`src/rtl/ram_sp_init_if.sv`:
```
// Request/response bundle for ram_sp_init: valid/ready request channel,
// registered read response, clear command and busy status.
interface ram_sp_init_if #(
  parameter int DATA_W = 8,
  parameter int ADDR_W = 6
);
  logic              clear;
  logic              req_valid;
  logic              req_ready;
  logic              req_write;
  logic [ADDR_W-1:0] req_addr;
  logic [DATA_W-1:0] req_wdata;
  logic [DATA_W-1:0] req_wmask;
  logic              rsp_valid;
  logic [DATA_W-1:0] rsp_rdata;
  logic              rsp_err;
  logic              init_busy;

  // Requester side: issues commands, observes handshake and responses.
  modport master (
    output clear, req_valid, req_write, req_addr, req_wdata, req_wmask,
    input  req_ready, rsp_valid, rsp_rdata, rsp_err, init_busy
  );

  // Memory side.
  modport slave (
    input  clear, req_valid, req_write, req_addr, req_wdata, req_wmask,
    output req_ready, rsp_valid, rsp_rdata, rsp_err, init_busy
  );
endinterface

```
`src/rtl/ram_sp_init.sv`:
```
// ram_sp_init: single-port synchronous RAM with a valid/ready request port,
// bit-masked writes, one-cycle registered reads and a clear engine that
// fills every word with INIT_VAL after reset and on a clear command.
module ram_sp_init #(
  parameter int                DATA_W   = 8,
  parameter int                ADDR_W   = 6,
  parameter int                DEPTH    = 1 << ADDR_W,
  parameter logic [DATA_W-1:0] INIT_VAL = '0
) (
  input logic          clk,
  input logic          rst_n,
  ram_sp_init_if.slave bus
);
  // Storage index is only as wide as DEPTH needs; addresses above DEPTH-1
  // are filtered by in_range before any array access matters.
  localparam int               IDX_W     = (DEPTH > 1) ? $clog2(DEPTH) : 1;
  localparam logic [IDX_W-1:0] LAST_IDX  = IDX_W'(DEPTH - 1);
  localparam logic [ADDR_W:0]  DEPTH_EXT = (ADDR_W + 1)'(DEPTH);

  typedef enum logic {
    ST_INIT  = 1'b0,
    ST_READY = 1'b1
  } state_e;

  state_e            state_q, state_d;
  logic [IDX_W-1:0]  cnt_q, cnt_d;
  logic [DATA_W-1:0] mem [DEPTH];

  logic              ready;
  logic              busy;
  logic              accept;
  logic              in_range;
  logic              rd_en;
  logic              wr_en;
  logic [IDX_W-1:0]  idx;

  logic              rsp_valid_q;
  logic              rsp_err_q;
  logic [DATA_W-1:0] rsp_rdata_q;

  assign in_range = ({1'b0, bus.req_addr} < DEPTH_EXT);
  assign idx      = bus.req_addr[IDX_W-1:0];
  assign accept   = bus.req_valid & ready;
  assign rd_en    = accept & ~bus.req_write;
  assign wr_en    = accept & bus.req_write & in_range;

  // State and sweep counter; reset always restarts the sweep from word 0.
  always_ff @(posedge clk or negedge rst_n) begin
    if (!rst_n) begin
      state_q <= ST_INIT;
      cnt_q   <= '0;
    end else begin
      state_q <= state_d;
      cnt_q   <= cnt_d;
    end
  end

  // Sweep runs to the last word then hands over; clear only counts in READY.
  always_comb begin
    state_d = state_q;
    cnt_d   = cnt_q;
    case (state_q)
      ST_INIT: begin
        if (cnt_q == LAST_IDX) begin
          state_d = ST_READY;
          cnt_d   = '0;
        end else begin
          cnt_d = cnt_q + 1'b1;
        end
      end
      ST_READY: begin
        if (bus.clear) begin
          state_d = ST_INIT;
        end
      end
      default: begin
        state_d = ST_INIT;
        cnt_d   = '0;
      end
    endcase
  end

  // Handshake and busy flags decode the registered state only.
  always_comb begin
    ready = (state_q == ST_READY);
    busy  = (state_q == ST_INIT);
  end

  // Array write port: sweep fill in INIT, masked read-modify-write in READY.
  always_ff @(posedge clk) begin
    if (state_q == ST_INIT) begin
      mem[cnt_q] <= INIT_VAL;
    end else if (wr_en) begin
      mem[idx] <= (mem[idx] & ~bus.req_wmask) | (bus.req_wdata & bus.req_wmask);
    end
  end

  // Read response: one-cycle valid pulse, data held until the next read.
  always_ff @(posedge clk or negedge rst_n) begin
    if (!rst_n) begin
      rsp_valid_q <= 1'b0;
      rsp_err_q   <= 1'b0;
      rsp_rdata_q <= '0;
    end else begin
      rsp_valid_q <= rd_en;
      rsp_err_q   <= rd_en & ~in_range;
      if (rd_en) begin
        rsp_rdata_q <= in_range ? mem[idx] : '0;
      end
    end
  end

  assign bus.req_ready = ready;
  assign bus.init_busy = busy;
  assign bus.rsp_valid = rsp_valid_q;
  assign bus.rsp_err   = rsp_err_q;
  assign bus.rsp_rdata = rsp_rdata_q;
endmodule

```
`src/flat_wrapper.sv`:
```
// flat-port wrapper written by rule: the top's interface ports become plain ports
module ram_sp_init_flat 
#(
  parameter int                DATA_W   = 8,
  parameter int                ADDR_W   = 6,
  parameter int                DEPTH    = 1 << ADDR_W,
  parameter logic [DATA_W-1:0] INIT_VAL = '0
)
  (clk, rst_n, bus_clear, bus_req_valid, bus_req_write, bus_req_addr, bus_req_wdata, bus_req_wmask, bus_req_ready, bus_rsp_valid, bus_rsp_rdata, bus_rsp_err, bus_init_busy);
  ram_sp_init_if #(.DATA_W(DATA_W), .ADDR_W(ADDR_W)) bus_i ();
  input logic clk;
  input logic rst_n;
  input wire logic [$bits(bus_i.clear)-1:0] bus_clear;
  input wire logic [$bits(bus_i.req_valid)-1:0] bus_req_valid;
  input wire logic [$bits(bus_i.req_write)-1:0] bus_req_write;
  input wire logic [$bits(bus_i.req_addr)-1:0] bus_req_addr;
  input wire logic [$bits(bus_i.req_wdata)-1:0] bus_req_wdata;
  input wire logic [$bits(bus_i.req_wmask)-1:0] bus_req_wmask;
  output wire logic [$bits(bus_i.req_ready)-1:0] bus_req_ready;
  output wire logic [$bits(bus_i.rsp_valid)-1:0] bus_rsp_valid;
  output wire logic [$bits(bus_i.rsp_rdata)-1:0] bus_rsp_rdata;
  output wire logic [$bits(bus_i.rsp_err)-1:0] bus_rsp_err;
  output wire logic [$bits(bus_i.init_busy)-1:0] bus_init_busy;
  assign bus_i.clear = bus_clear;
  assign bus_i.req_valid = bus_req_valid;
  assign bus_i.req_write = bus_req_write;
  assign bus_i.req_addr = bus_req_addr;
  assign bus_i.req_wdata = bus_req_wdata;
  assign bus_i.req_wmask = bus_req_wmask;
  assign bus_req_ready = bus_i.req_ready;
  assign bus_rsp_valid = bus_i.rsp_valid;
  assign bus_rsp_rdata = bus_i.rsp_rdata;
  assign bus_rsp_err = bus_i.rsp_err;
  assign bus_init_busy = bus_i.init_busy;
  ram_sp_init #(.DATA_W(DATA_W), .ADDR_W(ADDR_W), .DEPTH(DEPTH), .INIT_VAL(INIT_VAL)) u_core (.clk(clk), .rst_n(rst_n), .bus(bus_i));
endmodule
```
`config.mk`:
```
export PLATFORM = ihp-sg13g2
export DESIGN_NAME = ram_sp_init_flat
export DESIGN_NICKNAME = d
export VERILOG_FILES = /design/src/rtl/ram_sp_init_if.sv /design/src/rtl/ram_sp_init.sv /design/src/flat_wrapper.sv
export SDC_FILE = /design/constraint.sdc
export NUM_CORES = 1
export LEC_CHECK = 0
export ABC_AREA = 1
export BUFFER_PORTS_ARGS = -buffer_cell sg13g2_buf_2
export CAP_MARGIN = 0
export CORE_UTILIZATION = 45
export DETAILED_ROUTE_END_ITERATION = 6
export GPL_TIMING_DRIVEN = 1
export PLACE_DENSITY = 0.63
export SLEW_MARGIN = 20
export SYNTH_ARGS = -nofsm -noshare
export SYNTH_HDL_FRONTEND = slang
export SYNTH_SLANG_ARGS = --single-unit
export TNS_END_PERCENT = 100
```
`constraint.sdc`:
```
create_clock -name clk -period 2.6 [get_ports clk]
set_input_delay 0.39 -clock clk [delete_from_list [all_inputs] [get_ports clk]]
set_output_delay 0.39 -clock clk [all_outputs]
set_load 0.005 [all_outputs]
```
# Word level (Yosys, flattened, before mapping)
# Memory sizes are Yosys's and may differ from the RTL's.
# Index checks and enable logic that the tools add are counted.
# classes
n_eq_ne,1
bitwise_logic,9
add_sub_neg,1
mux,11
reduce_logical,1
# ops
cell,n
bitwise AND 8 bit,2
two-way mux 6 bit,2
two-way mux 8 bit,1
NOT 8 bit,1
OR 8 bit,1
OR reduction 8 bit,1
two-way mux 1 bit,7
"adder 6 x 1 -> 6 bit, second input constant",1
"equality test 6 bit, second input constant",1
bitwise AND 1 bit,3
NOT 1 bit,2
one-hot mux 1 bit (2 select lines),1
# word_totals
register_bits,16
mem_bits_rw,512
output_inout_bits,12
input_bits,27
wordCells,28
n_memories,1
# memory_table
memory,depth,width,read_ports,rd_clocked_by_memory_dff,write_ports,line_no,source
u_core.mem,64,8,1,0,1,ram_sp_init.sv:27,logic [DATA_W-1:0] mem [DEPTH];

# Depth between registers and ports, before layout
# Gate-level depths: netlist (run 1).
# logic_depth
word_depth,7
depth_mapped,17
mapped_depth_nobuf,12

# Least setup slack after synthesis (run 1)
# OpenSTA, ideal clock, no wires.
# synth_path
path_kind,input to register
startpoint,input port bus_req_addr[2]
endpoint,memory u_core.mem[33][5]
path_slack_ns,1.013
t_arrival_ns,1.467
path_buffers,7
cell_stages,15
cell_sequence,buf_16 -> buf_16 -> buf_16 -> buf_16 -> buf_16 -> o21ai_1 -> nand3_1 -> nand3_1 -> nand3_1 -> nand3_1 -> nand3_1 -> buf_8 -> buf_8 -> nand3_1 -> nand2_1
# synth_via
elab_chain_cells,4
# synth_lines
element,line_no,source
from (decl),flat_wrapper.sv:16,input wire logic [$bits(bus_i.req_addr)-1:0] bus_req_addr;
memory (64 x 8 bit),--,
bitwise AND 8 bit,ram_sp_init.sv:94,mem[idx] <= (mem[idx] & ~bus.req_wmask) | (bus.req_wdata & bus.req_wmask);
OR 8 bit,ram_sp_init.sv:94,
two-way mux 8 bit (no source line),--,
to (decl),ram_sp_init.sv:27,
# Several ways; a longest one is shown, not always the timed one.

# Final worst setup path (run 1)
# layout_path
startpoint,input port bus_req_addr[2]
endpoint,memory u_core.mem[10][6]
# Same word-level chain as after synthesis.

==> flow_metrics.env, run 1 <==
export IMPL_combPwrFrac=0.118
export IMPL_setup_viol=0
export IMPL_grt_pass1_wl_um=197200
export IMPL_peakVddDrop_mv=15.67
export IMPL_via_per_inst=5.741
export IMPL_ys_types=27
export IMPL_ys_warn_count=1
export IMPL_grt_pass1_vias=26680
export IMPL_cts_setup_buffers=0
export IMPL_start_kind="primary input"
export IMPL_dr_total_vias=26493
export IMPL_grtUsagemetal3=0.2013
export IMPL_syn2layout_area_growth_pct=14.22
export IMPL_max_slew_margin=0.6935
export IMPL_grt_max_degree=17
export IMPL_dr_pass1_iters=5
export IMPL_core_area_um2=124200
export IMPL_intPower_mw=17.38
export IMPL_cts_root_buf="buf_16"
export IMPL_criticalPathCategory="in2reg"
export IMPL_synth_common_cells="nand2_1 (1335), nand3_1 (839), dfrbpq_1 (528)"
export IMPL_h_tree_depth=4
export IMPL_power_density_nw_per_um2=342.6
export IMPL_fin_area_um2=64260
export IMPL_maxCapViolCount=0
export IMPL_critPathCaptureType="flop"
export IMPL_final_nets=4630
export IMPL_grt_busiest_layer="Metal2"
export IMPL_min_period_ns=2.340
export IMPL_power_switching_mw=4.631
export IMPL_antenna_left=0
export IMPL_gp_congestion=0.4917
export IMPL_synth_most_common_cell="nand2_1"
export IMPL_cts_resized=0
export IMPL_cts_buffers_inserted=83
export IMPL_diodes=0
export IMPL_whs_ns=0.1720
export IMPL_arrival_ns=2.55
export IMPL_hold_viol=0
export IMPL_post_route_period_util=0.9000
export IMPL_synth_area_leaders="dfrbpq_1 (46%), nand2_1 (17%), nand3_1 (14%), buf_8 (7.1%), nand2b_1 (2.4%)"
export IMPL_clkPwrFrac=0.369
export IMPL_insertion_delay_ns=0.36
export IMPL_clk_pin_slew_ns=0.02
export IMPL_worstMarginPinSlew_ns=0.7686
export IMPL_synthFlopType="dfrbpq_1"
export IMPL_die_w_um=388.6
export IMPL_rsz0062_at_grt="no"
export IMPL_clk_path_buf_depth=3
export IMPL_drv_fanout=1
export IMPL_cts_hold_buf=0
export IMPL_cts_tree="done"
export IMPL_cts_sinks=528
export IMPL_maxSlewViolCount=0
export IMPL_cp_data_required_time_ns=2.81
export IMPL_worst_slack_ns=0.2600
export IMPL_sw_frac_of_total=0.2103
export IMPL_use_metal2=0.2568
export IMPL_yosys_area_top_type_share=0.4598
export IMPL_avgRoutedWirePerCell_um=28.89
export IMPL_route_detailed_drc=0
export IMPL_timing_fmax_mhz=427.4
export IMPL_drive_gt1_frac=0.1164
export IMPL_antenna_found_initial=0
export IMPL_setup_tns_ns=0
export IMPL_synth_area_um2=56260
export IMPL_grt_use_total=0.1139
export IMPL_grt_overflow=0
export IMPL_synth_yosys_seq_area_share=0.4598
export IMPL_metal4_usage=0.001080
export IMPL_failed_checks="max-fanout violations"
export IMPL_io_pins=39
export IMPL_fp_dieH_um=388.6
export IMPL_p_leak_nw=4069
export IMPL_min_path_type="in2reg"
export IMPL_cp_max_fo=8
export IMPL_place_hpwl_um=99970
export IMPL_num_tap_cells=0
export IMPL_ys_seq_elements=528
export IMPL_pwr_share_seq=0.513
export IMPL_drt_iter0_drc=1500
export IMPL_synth_cells=3766
export IMPL_yosysTopAreaCell="dfrbpq_1"
export IMPL_place_area_um2=59860
export IMPL_status="complete, but fails checks"
export IMPL_wl_um=133300
export IMPL_syn_area_per_cell_um2=14.94
export IMPL_rows=93
export IMPL_die_area_um2=151000
export IMPL_skew_ns=0.03020
export IMPL_port_buffer_count=37
export IMPL_fillers=7228
export IMPL_post_place_ws_ns=0.03540
export IMPL_start_util=0.4530
cell usage in the layout (no fill, tap or decap), drive strengths merged:
master	count
xor2	1
nor2b	6
xnor2	5
nand2	1337
tiehi	512
tielo	1
nand3	839
nor3	5
buf	635
a21oi	107
and2	1
inv	237
nor2	160
nand2b	151
o21ai	54
nand3b	36
dfrbpq	528
power groups by stage:
| stage | Sequential, mW | Clock, mW | Combinational, mW |
|---|---|---|---|
| floorplan | 11.4 | 0 | 1.86 |
| finish | 11.3 | 8.12 | 2.60 |
| detailed placement | 11.4 | 0 | 2.56 |
| global placement | 11.4 | 0 | 2.55 |
| global route | 11.3 | 8.44 | 2.81 |
| CTS | 11.3 | 8.14 | 2.57 |
metrics by stage:
step	power, mW	util	instances
global route	22.56	0.5174	4615
CTS	22.00	0.5174	4615
floorplan	13.22	-	4277
global placement	13.93	0.4820	4518
finish	22.02	0.5174	4615
detailed placement	13.95	0.4820	4518
registers in the layout, indices dropped and copies added (netlist names):
name	count
u_core.bus.rsp_valid	1
u_core.bus.rsp_rdata	8
u_core.cnt_q	6
u_core.bus.req_ready	1
u_core.mem	512
cell families after synthesis:
family                    synth area share
buffers and inverters               0.1444
AOI/OAI and AO/OA                  0.02616
xor gates and xnor gates          0.001548
other                            0.0002580
DFF                                 0.4598
and+or+nand+nor                     0.3679
area by class of cell:
cell class,count,area [um^2],area share
Sequential cell,528,25870,0.4025
Tie cell,513,3723,0.05794
Inverter,237,2116,0.03292
Timing Repair Buffer,538,5897,0.09177
Multi-Input combinational cell,2702,22260,0.3464
Clock buffer,97,4400,0.06847
path summary, 6_finish.rpt:
| path | from | to | slack (ns) | depth (start not counted) |
|---|---|---|---|---|
| worst max-delay path | bus_req_addr[2] | u_core.mem[10][6]$_DFFE_PP_ | 0.26 | 18 |
| worst min-delay path | bus_clear | u_core.bus.req_ready$_DFF_PN0_ | 0.17 | 2 |
| worst max register to register | u_core.bus.req_ready$_DFF_PN0_ | u_core.mem[47][1]$_DFFE_PP_ | 0.35 | 8 |
| worst min register to register | u_core.cnt_q[4]$_DFFE_PN0N_ | u_core.cnt_q[4]$_DFFE_PN0N_ | 0.28 | 1 |
| max in group asynchronous | rst_n | u_core.bus.rsp_rdata[4]$_DFFE_PN0P_ | 1.75 | 3 |
| min in group asynchronous | rst_n | u_core.bus.req_ready$_DFF_PN0_ | 0.20 | 1 |
routing by layer:
layer   vias to the layer above  part of all wire  wire length, um
Metal5                        -            0.0011              147
Metal4                       12             0.034             4486
Metal3                      655              0.48            64080
Metal2                    12203              0.48            64630
Metal1                    13623                 -                -
critical path: stages:
cell and delay, ns:
buf_2 0.13, buf_8 0.13, buf_8 0.09, buf_1 0.15
buf_1 0.17, nand2b_1 0.09, nand3_1 0.06, nand3_1 0.21
nand3_1 0.10, nand2_1 0.07, nand2_1 0.09, nand3_1 0.09
nand2_1 0.09, nand2_1 0.27, buf_4 0.20, buf_8 0.10
nand3_1 0.05, nand2_1 0.06
Power figures use the tool's default switching activity.
==> run 2: changes to the inputs <==
--- a/config.mk
+++ b/config.mk
@@ -8,10 +8,10 @@
 export ABC_AREA = 1
 export BUFFER_PORTS_ARGS = -buffer_cell sg13g2_buf_2
 export CAP_MARGIN = 0
+export CORE_ASPECT_RATIO = 2
 export CORE_UTILIZATION = 45
 export DETAILED_ROUTE_END_ITERATION = 6
 export GPL_TIMING_DRIVEN = 1
-export PLACE_DENSITY = 0.63
 export SLEW_MARGIN = 20
 export SYNTH_ARGS = -nofsm -noshare
 export SYNTH_HDL_FRONTEND = slang
==> run 2 against run 1 <==
  * The run still ends with max-fanout violations unresolved
  * Fmax rose by 1.1%
  * Non-clock buffer count rose by 9
  * Sequential power barely moved
  * Total power shrank 0.16%
==> flow_metrics.env, run 2 (synthesis gave the netlist of run 1 again) <==
export IMPL_status="complete, but fails checks"
export IMPL_failed_checks="max-fanout violations"
export IMPL_wl_metal2_um=77790
export IMPL_wl_metal4_um=11240
export IMPL_final_nets=4639
export IMPL_num_tap_cells=0
export IMPL_wl_um=141400
export IMPL_io_pins=39
export IMPL_drv_fanout=1
export IMPL_drt_iter0_drc=2270
export IMPL_port_buffer_count=37
export IMPL_cp_max_fo=8
export IMPL_rsz0062_at_grt="no"
export IMPL_cts_hold_buf=0
export IMPL_dr_pass1_iters=5
export IMPL_setup_viol=0
export IMPL_die_w_um=285.0
export IMPL_post_route_period_util=0.8903
export IMPL_critPathCaptureType="flop"
export IMPL_arrival_ns=2.53
export IMPL_place_hpwl_um=109300
export IMPL_drive_gt1_frac=0.1231
export IMPL_peakVddDrop_mv=17.03
export IMPL_cts_setup_buffers=0
export IMPL_skew_ns=0.02070
export IMPL_cts_root_buf="buf_16"
export IMPL_criticalPathCategory="reg2reg"
export IMPL_final_cell_mix="nand2_1 (1335), nand3_1 (839), dfrbpq_1 (528)"
export IMPL_grt_pass1_vias=26350
export IMPL_regMostFlops="u_core.mem"
export IMPL_antenna_left=0
export IMPL_h_tree_depth=4
export IMPL_min_path_type="in2reg"
export IMPL_whs_ns=0.1871
export IMPL_timing_fmax_mhz=432.0
export IMPL_r2r_start="u_core.bus.req_ready$_DFF_PN0_"
export IMPL_fp_dieH_um=535.0
export IMPL_p_total_mw=21.98
export IMPL_grt_pass1_wl_um=206200
export IMPL_metal3_length_um=52270
export IMPL_reg2reg_slack_ns=0.29
export IMPL_cts_tree="done"
export IMPL_clk_path_buf_depth=3
export IMPL_diodes=0
export IMPL_avgRoutedWirePerCell_um=30.57
export IMPL_route_detailed_drc=0
export IMPL_start_util=0.4552
export IMPL_core_area_um2=123600
export IMPL_syn2layout_area_growth_pct=14.09
export IMPL_p_leak_nw=4001
export IMPL_rows=131
export IMPL_hold_start="bus_clear"
export IMPL_cts_resized=0
export IMPL_antenna_found_initial=0
export IMPL_largest_reg_flops=512
export IMPL_cp_data_required_time_ns=2.82
export IMPL_min_delay_worst_endpoint="u_core.bus.req_ready$_DFF_PN0_"
export IMPL_reg2reg_to="u_core.mem[18][3]$_DFFE_PP_"
export IMPL_setup_tns_ns=0
export IMPL_power_density_nw_per_um2=342.5
export IMPL_hold_viol=0
export IMPL_clk_pin_slew_ns=0.02
export IMPL_layout_commonest_cell="nand2_1"
export IMPL_cts_buffers_inserted=83
export IMPL_gp_congestion=0.4929
export IMPL_maxSlewViolCount=0
export IMPL_grt_max_degree=17
export IMPL_insertion_delay_ns=0.35
export IMPL_grt_overflow=0
export IMPL_min_period_ns=2.315
export IMPL_worstMarginPinSlew_ns=0.7684
export IMPL_fillers=7313
export IMPL_via_per_inst=6.079
export IMPL_min_path_cells=2
export IMPL_r2r_cells=8
export IMPL_dr_total_vias=28109
export IMPL_max_slew_margin=0.6935
export IMPL_start_kind="flop"
export IMPL_die_area_um2=152500
export IMPL_maxCapViolCount=0
export IMPL_cts_sinks=528
export IMPL_grt_use_total=0.1203
==> run 2: changes by cell type in the layout (fill, tap and decap cells not counted) <==
cell,previous run,this run
buf_1,270,247
buf_2,159,197
buf_16,111,106
buf_8,53,52
==> run 2: area by class of cell <==
class,count,area [um^2],area share
clock buffers,97,4400,0.06855
inverters,237,2116,0.03296
multi-input cells,2702,22260,0.3468
flip-flops and latches,528,25870,0.4030
tie cells,513,3723,0.05801
repair buffers,547,5824,0.09074
==> run 2: metrics by stage <==
step	area, um^2	instances	setup slack [ns]	utilization
6_report	64190	4624	0.2851	0.5193
5_1_grt	64190	4624	0.09070	0.5193
4_1_cts	64190	4624	0.3205	0.5193
3_5_place_dp	59790	4527	0.02533	0.4837
3_3_place_gp	59790	4527	0.03942	0.4837
2_1_floorplan	59970	4277	1.013	-
==> run 2: how the worst max path moves through the flow <==
stage | from | depth (start not counted) | endpoint | slack, ns
after floorplan | bus_req_addr[2] | 15 | u_core.mem[33][5]$_DFFE_PP_ | 1.01
after global placement | bus_req_addr[2] | 17 | u_core.mem[37][6]$_DFFE_PP_ | 0.04
after detailed placement | bus_req_addr[2] | 17 | u_core.mem[37][6]$_DFFE_PP_ | 0.03
after CTS | u_core.bus.req_ready$_DFF_PN0_ | 8 | u_core.mem[52][0]$_DFFE_PP_ | 0.32
after global routing | u_core.bus.req_ready$_DFF_PN0_ | 8 | u_core.mem[47][0]$_DFFE_PP_ | 0.09
final | u_core.bus.req_ready$_DFF_PN0_ | 8 | u_core.mem[18][3]$_DFFE_PP_ | 0.29
==> run 2: where the power goes <==
part	internal [mW]	switching [mW]	total, mW
logic	0.706	1.86	2.57
registers	11.2	0.0657	11.3
clock network	5.41	2.70	8.12
==> run 2: worst max-delay path: stages, from the launching register on <==
cell and delay [ns]:
dfrbpq_1 0.26, nand3_1 0.38, buf_4 0.18, buf_1 0.15, a21oi_1 0.59, buf_4 0.32
buf_1 0.14, nand3_1 0.10, nand2_1 0.06
==> run 2: per-layer routing <==
layer	global-route usage	share of wire	vias up
Metal5	0	0.00056	-
Metal4	0.008118	0.079	8
Metal3	0.1567	0.37	1250
Metal2	0.3335	0.55	13188
Metal1	-	-	13663
